<file path="src/rtl/dma_pkg.sv">
// Shared types for the byte-wide block-transfer engine.
// State encoding and transfer mode constants.
package dma_pkg;

   typedef enum logic [1:0] {
      IDLE,
      READ,
      WRITE,
      DONE
   } state_t;

   localparam logic MODE_COPY = 1'b0;
   localparam logic MODE_FILL = 1'b1;

endpackage

</file>
<file path="src/rtl/mem_dma.sv">
// Block copy / fill engine driving the data-memory port.
// One byte per memory cycle; copy alternates READ and WRITE.
module mem_dma
   import dma_pkg::*;
#(
   parameter int ADDR_W = 8,
   parameter int DATA_W = 8
) (
   input  logic              clk,
   input  logic              rst_n,
   input  logic              start,
   input  logic              mode,
   input  logic [ADDR_W-1:0] src_addr,
   input  logic [ADDR_W-1:0] dst_addr,
   input  logic [ADDR_W-1:0] length,
   input  logic [DATA_W-1:0] fill_data,
   output logic              busy,
   output logic              done,
   output logic              mem_read,
   output logic              mem_write,
   output logic [ADDR_W-1:0] access_addr,
   output logic [DATA_W-1:0] write_data,
   input  logic [DATA_W-1:0] read_data
);

   state_t            state;
   state_t            state_nxt;
   logic              mode_q;
   logic [ADDR_W-1:0] src_ptr;
   logic [ADDR_W-1:0] dst_ptr;
   logic [ADDR_W-1:0] remaining;
   logic [DATA_W-1:0] data_buf;

   always_ff @(posedge clk or negedge rst_n) begin
      if (!rst_n) begin
         state <= IDLE;
      end else begin
         state <= state_nxt;
      end
   end

   always_comb begin
      state_nxt   = state;
      busy        = 1'b1;
      done        = 1'b0;
      mem_read    = 1'b0;
      mem_write   = 1'b0;
      access_addr = '0;
      write_data  = '0;
      unique case (state)
         IDLE: begin
            busy = 1'b0;
            if (start) begin
               if (length == '0)
                  state_nxt = DONE;
               else if (mode == MODE_FILL)
                  state_nxt = WRITE;
               else
                  state_nxt = READ;
            end
         end
         READ: begin
            mem_read    = 1'b1;
            access_addr = src_ptr;
            state_nxt   = WRITE;
         end
         WRITE: begin
            mem_write   = 1'b1;
            access_addr = dst_ptr;
            write_data  = data_buf;
            if (remaining == ADDR_W'(1))
               state_nxt = DONE;
            else if (mode_q == MODE_FILL)
               state_nxt = WRITE;
            else
               state_nxt = READ;
         end
         DONE: begin
            done      = 1'b1;
            state_nxt = IDLE;
         end
      endcase
   end

   // Pointers wrap naturally at 2^ADDR_W.
   always_ff @(posedge clk or negedge rst_n) begin
      if (!rst_n) begin
         mode_q    <= MODE_COPY;
         src_ptr   <= '0;
         dst_ptr   <= '0;
         remaining <= '0;
         data_buf  <= '0;
      end else begin
         unique case (state)
            IDLE: begin
               if (start) begin
                  mode_q    <= mode;
                  src_ptr   <= src_addr;
                  dst_ptr   <= dst_addr;
                  remaining <= length;
                  data_buf  <= fill_data;
               end
            end
            READ: begin
               data_buf <= read_data;
               src_ptr  <= src_ptr + ADDR_W'(1);
            end
            WRITE: begin
               dst_ptr   <= dst_ptr + ADDR_W'(1);
               remaining <= remaining - ADDR_W'(1);
            end
            default: begin
            end
         endcase
      end
   end

endmodule

</file>
<file path="config.mk">
export PLATFORM = ihp-sg13g2
export DESIGN_NAME = mem_dma
export DESIGN_NICKNAME = d
export VERILOG_FILES = /design/src/rtl/dma_pkg.sv /design/src/rtl/mem_dma.sv
export SDC_FILE = /design/constraint.sdc
export NUM_CORES = 1
export LEC_CHECK = 0
export BUFFER_PORTS_ARGS = -buffer_cell sg13g2_buf_2
export CAP_MARGIN = 25
export CORE_MARGIN = 35
export CORE_UTILIZATION = 58
export DETAILED_ROUTE_END_ITERATION = 6
export PLACE_DENSITY = 0.93
export SYNTH_ARGS = -nofsm -noshare
export SYNTH_HDL_FRONTEND = slang
export SYNTH_SLANG_ARGS = --single-unit
</file>
<file path="constraint.sdc">
create_clock -name clk -period 1.8 [get_ports clk]
set_input_delay 0.09 -clock clk [delete_from_list [all_inputs] [get_ports clk]]
set_output_delay 0.09 -clock clk [all_outputs]
set_load 0.05 [all_outputs]
</file>
==> results of run 1 <==
[power by group through the flow]
| stage | Sequential [mW] | Combinational (mW) | Clock, mW |
|---|---|---|---|
| finish | 1.85 | 1.77 | 0.376 |
| global route | 1.88 | 1.92 | 0.406 |
| CTS | 1.84 | 1.77 | 0.381 |
| detailed placement | 1.85 | 1.76 | 0 |
| global placement | 1.83 | 1.71 | 0 |
| floorplan | 1.76 | 1.33 | 0 |
[metal layers]
metal	routed length (µm)	part of all wire, %	track usage, %	vias up
Metal3	4820	45	9.48	131
Metal4	681	6.4	0.259	6
Metal2	5070	48	14.2	1121
Metal1	-	-	-	1221
Metal5	50	0.47	0	-
[metrics by stage]
step	setup slack (ps)	util (%)
after detailed placement	618	70.5
after floorplan	716	-
after global placement	674	70.5
after global routing	261	72.9
after CTS	370	72.9
final	356	72.9
[worst max-delay path, cell delays in order, from the launching register on]
cell and delay, ps:
dfrbpq_1 230, buf_1 160, nand2_2 130, inv_2 110
buf_1 180, a22oi_1 120, inv_1 50, buf_2 150
[path summary, 6_finish.rpt]
path                                        start  slack, ps                       end  cells after the start
min in group asynchronous                   rst_n        110        mode_q$_DFFE_PN0P_                      1
max in group asynchronous                   rst_n       1390  remaining[2]$_DFFE_PN0P_                      2
setup reg to reg             state[1]$_DFFE_PN0P_        570    dst_ptr[3]$_DFFE_PN0P_                      6
hold / removal                       read_data[0]         60   data_buf[0]$_DFFE_PN0P_                      3
setup / recovery             state[1]$_DFFE_PN0P_        360            access_addr[3]                      7
hold reg to reg            dst_ptr[6]$_DFFE_PN0P_        330    dst_ptr[6]$_DFFE_PN0P_                      2
[flip-flops by register name (all words and copies together) (netlist names)]
name,flops
remaining,8
dst_ptr,8
state,2
src_ptr,8
data_buf,8
mode_q,1
[final cells by class]
type | instances | share of cell area [%]
clock inverters | 5 | 0.566
inverters | 25 | 2.87
flip-flops and latches | 35 | 35.7
clock buffers | 9 | 2.72
repair buffers | 94 | 16.6
multi-input cells | 200 | 41.6
[placed cells by master (no fill, tap or decap), types with 2 or more instances in the layout]
master,netlist,final
or2_1,4,4
nand3_1,6,6
nand4_1,6,6
and4_1,4,4
nand3b_1,3,3
inv_1,24,29
a22oi_1,36,36
nor2_2,2,2
buf_2,6,63
and2_1,16,16
a21oi_1,21,21
a221oi_1,10,10
buf_1,11,31
nor3_1,8,8
nand2b_1,7,7
nor4_1,4,4
nand2_1,12,12
dfrbpq_1,35,35
buf_4,2,9
o21ai_1,33,33
a21o_1,4,4
mux2_1,2,2
nor2_1,11,11
nor2b_1,8,8
[cell families after synthesis]
family	Yosys count
AOI/OAI and AO/OA	104
buffers and inverters	45
DFF	35
muxes	2
and+or+nand+nor	94
==> key figures, run 1 <==
Status
  • Outcome: complete, no violations

CTS
  • CTS H-tree depth: 3
  • CTS tree: done
  • Max clock buf depth: 2
  • Worst-path clk slew: 40 ps
  • Clock sinks: 35
  • CTS resizes: 0
  • CTS root buffer: buf_4
  • Total setup buffers inserted after CTS: 0
  • Worst skew pair latency: 220 ps
  • Post-cts hold buffer count: 0
  • CTS Buf Count: 9

Synthesis
  • Cell variety after synth: 29
  • Mean Syn Cell Area: 14.4 µm²
  • Number of synthesized register bits: 35
  • Mux contribution to synthesized area: 0.899%
  • Area contributors post-synth: dfrbpq_1 (42%), a22oi_1 (9.7%), o21ai_1 (7.4%)
  • Cell taking the most area after synthesis: dfrbpq_1
  • Post-Syn Nets: 324
  • Primary FF master, synth: dfrbpq_1
  • Area share of and/or/nand/nor cells after synthesis: 21.9%
  • Count leader, synth: a22oi_1
  • Xor/xnor share of the synthesized area: 0%
  • Synth Cell Area: 4040 µm²
  • Largest family of logic cells by synthesized area: compound AO/OA/AOI/OAI gates
  • Seq/Total Area, Yosys: 42.5%
  • Post-synthesis compound-gate area fraction: 26.7%
  • Syn. warnings: 1
  • Commonest cells in the netlist: a22oi_1 (36), dfrbpq_1 (35), o21ai_1 (33), inv_1 (24), a21oi_1 (21)
  • Cell count after synthesis: 280
  • Post-synth top area share: 42.5%

Power
  • Sw Share: 40.3%
  • Total Power: 4.00 mW
  • Static Leakage: 139 nW
  • Internal power: 2.39 mW
  • Worst vdd ir: 0.00881 V
  • PwrDens: 832 nW/µm²
  • Clock power frac: 9.4%
  • Sequential share of power: 46.3%
  • Sw power: 1.61 mW
  • Comb pwr share: 44.3%

Die
  • Placeable Area: 6590 µm²
  • Die Footprint: 23500 µm²
  • Row Count: 21
  • Die height: 153 µm
  • I/O pin total: 64
  • Tap Count: 0
  • Initial core utilization: 61.3%
  • Die width: 153 µm

Cells and area
  • Diodes inserted: 0
  • Fill cells: 315
  • Fin cells: 368
  • Area growth syn-to-layout: 19.0%
  • # nets final: 409
  • Area of the multi-input gates: 2000 µm²
  • Final non-filler cell area: 4810 µm²
  • Proportion of layout cells with a drive suffix above 1: 20.9%
  • Sequential cell area: 1710 µm²

Flow run
  • Maxcap violations: 0

Min path
  • Hold Path Class: in2reg

Drt
  • DR vias/cell: 6.74
  • Antenna-violating nets left: 0
  • DR DRC count: 0
  • Drt total wl: 10.6 mm
  • Vias: 2479
  • Wire length per cell: 28.8 µm
  • Iteration count of the initial detailed-routing pass: 4
  • Initial drt markers: 226

Global routing
  • Gr usage total: 5.87%
  • Vias in the first global route: 2336
  • First-pass GRT wire length: 15.7 mm
  • Gr ovfl total: 0
  • Pin count of the biggest net entering global routing: 9
  • Initial antenna violation count: 0

STA
  • Worst slew pin tran: 336 ps
  • Post-route clock skew: 5.46 ps
  • Final setup fails: 0
  • Relative slew slack: 86.6%
  • Setup TNS: 0 ps
  • Endpoints failing hold: 0
  • RSZ-0062 raised after global routing: false
  • Max-fanout violation count: 0
  • Fin crit share: 80.2%
  • Fin crit period: 1440 ps
  • Fmax: 693 MHz
  • Worst hold slack: 59.1 ps
  • Slew Limit Fails: 0

Placed design
  • Cell count after placement: 354
  • Port Buffers: 63
  • Gpl congestion: 0.556
  • Placed Area: 4650 µm²
  • Detailed Place HPWL: 8.63 mm

Critical path
  • Crit. End Element: output pin
  • Crit Path Class: reg2out
  • Critical Path AT: 1350 ps
  • Crit path required time: 1710 ps
  • Crit path max fanout: 8
  • Worst setup SP type: register
Note: power is estimated with default switching activity, not from simulation.
==> inputs of run 2 (changes only) <==
--- a/config.mk
+++ b/config.mk
@@ -7,10 +7,11 @@
 export LEC_CHECK = 0
 export BUFFER_PORTS_ARGS = -buffer_cell sg13g2_buf_2
 export CAP_MARGIN = 25
+export CORE_ASPECT_RATIO = 2
 export CORE_MARGIN = 35
-export CORE_UTILIZATION = 58
+export CORE_UTILIZATION = 49
 export DETAILED_ROUTE_END_ITERATION = 6
-export PLACE_DENSITY = 0.93
+export PLACE_DENSITY = 0.84
 export SYNTH_ARGS = -nofsm -noshare
 export SYNTH_HDL_FRONTEND = slang
 export SYNTH_SLANG_ARGS = --single-unit
==> constraint.sdc (replaced) <==
create_clock -name clk -period 1.27 [get_ports clk]
set_input_delay 0.0635 -clock clk [delete_from_list [all_inputs] [get_ports clk]]
set_output_delay 0.0635 -clock clk [all_outputs]
set_load 0.05 [all_outputs]
==> run 2 against run 1 <==
Final area up 2.2%. Die area grew 13%. Core utilization shrank 11 points. Clock skew is 1.2 ps lower. Worst hold slack worse by 22 ps. Clock power up 44%. Wire length is 3.3% higher. Via count grew 3.4%. Flip-flop and latch count is the same. Critical path type unchanged. Critical endpoint is now write_data[3].
==> key figures, run 2 (synthesized netlist as in run 1, its figures left out) <==
Drt
  • Initial drt markers: 199
  • Routed length on Metal4: 729 µm
  • DR DRC count: 0
  • WL Metal2: 5.69 mm
  • Wire length per cell: 29.0 µm
  • Iteration count of the initial detailed-routing pass: 4
  • Antenna-violating nets left: 0
  • DR vias/cell: 6.78
  • Vias: 2563
  • WL Metal3: 4.55 mm
  • Drt total wl: 11.0 mm

Global routing
  • Vias in the first global route: 2381
  • Pin count of the biggest net entering global routing: 9
  • Gr ovfl total: 0
  • Initial antenna violation count: 0
  • Gr usage total: 5.65%
  • First-pass GRT wire length: 16.4 mm

Cells and area
  • Most frequent cells in the layout: buf_2 (68), a22oi_1 (36), dfrbpq_1 (34), buf_1 (34), o21ai_1 (33)
  • Proportion of layout cells with a drive suffix above 1: 22.8%
  • Final non-filler cell area: 4910 µm²
  • Diodes inserted: 0
  • # nets final: 419
  • Commonest non-fill, non-tap cell in the layout: buf_2
  • Area growth syn-to-layout: 21.6%

STA
  • Post-route clock skew: 4.24 ps
  • Final setup fails: 0
  • Fin crit share: 91.3%
  • Setup TNS: 0 ps
  • Endpoints failing hold: 0
  • RSZ-0062 raised after global routing: false
  • Max-fanout violation count: 0
  • Worst slew pin tran: 263 ps
  • Fin crit period: 1160 ps
  • Relative slew slack: 89.5%
  • Slew Limit Fails: 0
  • Fmax: 862 MHz

CTS
  • Worst skew pair latency: 230 ps
  • CTS H-tree depth: 3
  • Clock sinks: 35
  • CTS Buf Count: 9
  • Worst-path clk slew: 40 ps
  • CTS root buffer: buf_4
  • CTS tree: done
  • Max clock buf depth: 2

Critical path
  • Crit. End Element: output pin
  • Crit path max fanout: 8
  • Worst setup SP type: register
  • Critical Path AT: 1100 ps
  • Crit path required time: 1210 ps
  • Crit Path Class: reg2out

Die
  • Die height: 198 µm
  • Tap Count: 0
  • Die Footprint: 26600 µm²
  • I/O pin total: 64
  • Initial core utilization: 50.7%
  • Placeable Area: 7960 µm²
  • Die width: 134 µm
  • Row Count: 33

Flow run
  • Maxcap violations: 0

Placed design
  • Detailed Place HPWL: 8.97 mm
  • Placed Area: 4710 µm²
  • Gpl congestion: 0.533
  • Port Buffers: 63

Power
  • Static Leakage: 218 nW
  • Worst vdd ir: 0.00942 V
  • PwrDens: 1170 nW/µm²

Min path
  • Hold Path Class: in2reg

Status
  • Outcome: complete, no violations
## run 2: final cells by class
class	count	area, µm²
multi-input cells	200	2000
flip-flops and latches	35	1720
clock buffers	9	131
clock inverters	5	27.2
inverters	25	140
repair buffers	104	894
fillers	427	3050
## run 2: through the flow
step / hold slack (ps) / total power, mW / instances / setup WS (ps) / utilization (%)
2_1_floorplan: 161 / 4.38 / 280 / 213 / -
3_3_place_gp: 254 / 5.11 / 362 / 134 / 59.1
3_5_place_dp: 261 / 5.17 / 362 / 130 / 59.1
4_1_cts: 20.1 / 5.73 / 376 / 1.84 / 61.2
5_1_grt: 7.43 / 6.10 / 378 / 14.2 / 61.7
6_report: 37.0 / 5.76 / 378 / 110 / 61.7
## run 2: report_power, final
part | switching (mW) | internal (mW)
Combinational | 1.68 | 0.929
Sequential | 0.372 | 2.24
Clock | 0.270 | 0.271
## run 2: worst max-delay path: stages (launching register included)
cell	delay [ps]
dfrbpq_2	220
inv_2	70
nand2_2	70
inv_2	80
buf_2	150
and2_1	120
buf_2	150
## run 2: layer usage
metal	GRT usage (%)	share of wire, %	vias to the layer above
Metal5	0	0	-
Metal4	0.221	6.6	0
Metal3	7.98	42	124
Metal2	15.2	52	1194
Metal1	-	-	1245
## run 2: final timing paths
| check | slack, ps | from | cells after the start | end |
|---|---|---|---|---|
| min in group asynchronous | 80 | rst_n | 1 | dst_ptr[6]$_DFFE_PN0P_ |
| worst max-delay path | 110 | state[0]$_DFFE_PN0P_ | 6 | write_data[3] |
| worst max register to register | 190 | state[1]$_DFFE_PN0P_ | 5 | src_ptr[2]$_DFFE_PN0P_ |
| worst min register to register | 320 | dst_ptr[5]$_DFFE_PN0P_ | 2 | dst_ptr[5]$_DFFE_PN0P_ |
| worst min-delay path | 40 | read_data[0] | 3 | data_buf[0]$_DFFE_PN0P_ |
| max in group asynchronous | 890 | rst_n | 2 | data_buf[1]$_DFFE_PN0P_ |
## run 2: repair_timing
item,in CTS,in global routing
setup buffers,0,1
hold endpoints to repair,0,1
setup endpoints to repair,15,15
pin swaps,0,0
hold buffers,0,1
gates resized for setup,4,4
gates cloned,0,0
==> inputs of run 3 (changes only) <==
--- a/config.mk
+++ b/config.mk
@@ -7,11 +7,10 @@
 export LEC_CHECK = 0
 export BUFFER_PORTS_ARGS = -buffer_cell sg13g2_buf_2
 export CAP_MARGIN = 25
-export CORE_ASPECT_RATIO = 2
 export CORE_MARGIN = 35
-export CORE_UTILIZATION = 49
+export CORE_UTILIZATION = 54
 export DETAILED_ROUTE_END_ITERATION = 6
-export PLACE_DENSITY = 0.84
+export PLACE_DENSITY = 0.88
 export SYNTH_ARGS = -nofsm -noshare
 export SYNTH_HDL_FRONTEND = slang
 export SYNTH_SLANG_ARGS = --single-unit
==> constraint.sdc (replaced) <==
create_clock -name clk -period 1.2 [get_ports clk]
set_input_delay 0.06 -clock clk [delete_from_list [all_inputs] [get_ports clk]]
set_output_delay 0.06 -clock clk [all_outputs]
set_load 0.05 [all_outputs]
==> run 3 against run 2 <==
Sequential share of layout area decreased by 0.60 points. Critical endpoint is now done. Sequential power grew 6%. Largest cell class unchanged. Wire length decreased by 1.1%.
==> key figures, run 3 (synthesized netlist as in run 1, its figures left out) <==
Critical path
  • FF-to-FF Start: src_ptr[0]$_DFFE_PN0P_
  • CP most frequent cell: buf_2
  • Crit Path Class: reg2out
  • Crit-path cells: buf_2 -> buf_1 -> and2_1 -> buf_2
  • Crit path max fanout: 8
  • CP max stage cell: dfrbpq_2
  • Crit. End Element: output pin
  • Register-to-Register Setup Slack: 130 ps
  • Critical Path AT: 1060 ps
  • Crit path required time: 1140 ps
  • R2R depth: 4
  • CP max stage delay: 230 ps
  • RR Endpoint: src_ptr[7]$_DFFE_PN0P_
  • Worst setup SP type: register

Drt
  • Drt total wl: 10.8 mm
  • DR DRC count: 0
  • Antenna-violating nets left: 0
  • Wire length per cell: 28.0 µm
  • DR vias/cell: 6.49
  • Iteration count of the initial detailed-routing pass: 4
  • Initial drt markers: 190
  • Vias: 2513

STA
  • Relative slew slack: 88.9%
  • Final setup fails: 0
  • Fin crit period: 1120 ps
  • Endpoints failing hold: 0
  • Slew Limit Fails: 0
  • Max-fanout violation count: 0
  • Fmax: 896 MHz
  • Post-route clock skew: 5.16 ps
  • Worst slew pin tran: 279 ps
  • Worst hold slack: 32.0 ps
  • Setup WS post-layout: 83.7 ps
  • Fin crit share: 93.0%

Min path
  • Min-delay src: read_data[6]
  • Hold Path Class: in2reg
  • Hold Path Cell Cnt: 3
  • Hold path endpoint: data_buf[6]$_DFFE_PN0P_

CTS
  • CTS tree: done
  • Worst skew pair latency: 230 ps
  • CTS H-tree depth: 3
  • Clock sinks: 35
  • CTS root buffer: buf_4
  • Worst-path clk slew: 40 ps
  • CTS Buf Count: 9
  • Max clock buf depth: 2

Die
  • Die height: 156 µm
  • Row Count: 22
  • I/O pin total: 64
  • Initial core utilization: 56.2%
  • Die Footprint: 24500 µm²
  • Tap Count: 0
  • Placeable Area: 7190 µm²
  • Die width: 156 µm

Power
  • PwrDens: 1240 nW/µm²
  • Static Leakage: 166 nW
  • Worst vdd ir: 0.00907 V

Placed design
  • Gpl congestion: 0.549
  • Cell count after placement: 364
  • Detailed Place HPWL: 8.70 mm
  • Placement Setup Slack: 136 ps
  • Port Buffers: 63

Cells and area
  • Diodes inserted: 0
  • Commonest non-fill, non-tap cell in the layout: buf_2
  • Area growth syn-to-layout: 23.9%
  • # nets final: 428
  • Fin cells: 387
  • Fill cells: 359
  • Proportion of layout cells with a drive suffix above 1: 22.5%
  • Final core utilization: 69.6%
  • Most frequent cells in the layout: buf_2 (63), buf_1 (44), a22oi_1 (36)

Global routing
  • First-pass GRT wire length: 16.2 mm
  • Gr usage total: 5.89%
  • Vias in the first global route: 2409
  • Gr ovfl total: 0
  • Pin count of the biggest net entering global routing: 9
  • Initial antenna violation count: 0

Status
  • Outcome: complete, no violations

Flow run
  • Maxcap violations: 0
[run 3: cell types whose count changed in the layout (fill, tap and decap cells not counted), moves of 2 or more]
cell,change
buf_2,-5
inv_2,-2
buf_1,+10
buf_4,+5
[run 3: layout make-up]
cell class / instances / area, µm² / area share (%)
multi-input combinational: 200 / 2010 / 40.1
sequential: 35 / 1720 / 34.3
timing repair buffer: 113 / 978 / 19.6
inverter: 25 / 142 / 2.83
clock buffer: 9 / 131 / 2.61
clock inverter: 5 / 27.2 / 0.544
[run 3: worst max path at each step]
stage	from	end	cells after the start
after floorplan	state[0]$_DFFE_PN0P_	write_data[0]	5
after global placement	state[0]$_DFFE_PN0P_	access_addr[5]	5
after detailed placement	state[0]$_DFFE_PN0P_	access_addr[5]	5
after CTS	state[0]$_DFFE_PN0P_	done	4
after global routing	state[0]$_DFFE_PN0P_	access_addr[5]	7
final	state[1]$_DFFE_PN0P_	done	4
[run 3: worst max-delay path, delay by kind of cell, from the launching register on]
kind	cells	cell delay (ps)
buf+inv	3	470
flops	1	230
simple gates	1	130
[run 3: repair_timing]
item	4_1_cts	5_1_grt
hold buffers	0	0
setup buffers	0	9
endpoints found under the setup margin	17	18
resized for setup	11	5
gates cloned	0	0
[run 3: stage by stage]
stage          power [mW]  instance area (µm²)  setup TNS [ps]
2_1_floorplan        4.63                 4040               0
3_3_place_gp         5.40                 4720               0
3_5_place_dp         5.48                 4720               0
4_1_cts              6.11                 4920               0
5_1_grt              6.57                 5000           -10.9
6_report             6.22                 5000               0
[run 3: power by group]
part	switching (mW)	total (mW)	internal [mW]
combinational	1.78	2.85	1.07
clock	0.287	0.574	0.287
sequential	0.413	2.79	2.38
total	2.48	6.22	3.73
[run 3: layer usage]
metal / wire length, µm / share of wire [%] / GRT usage [%]
Metal5: 0 / 0 / 0
Metal3: 4700 / 43 / 8.96
Metal2: 5470 / 50 / 15.2
Metal4: 673 / 6.2 / 0.0915
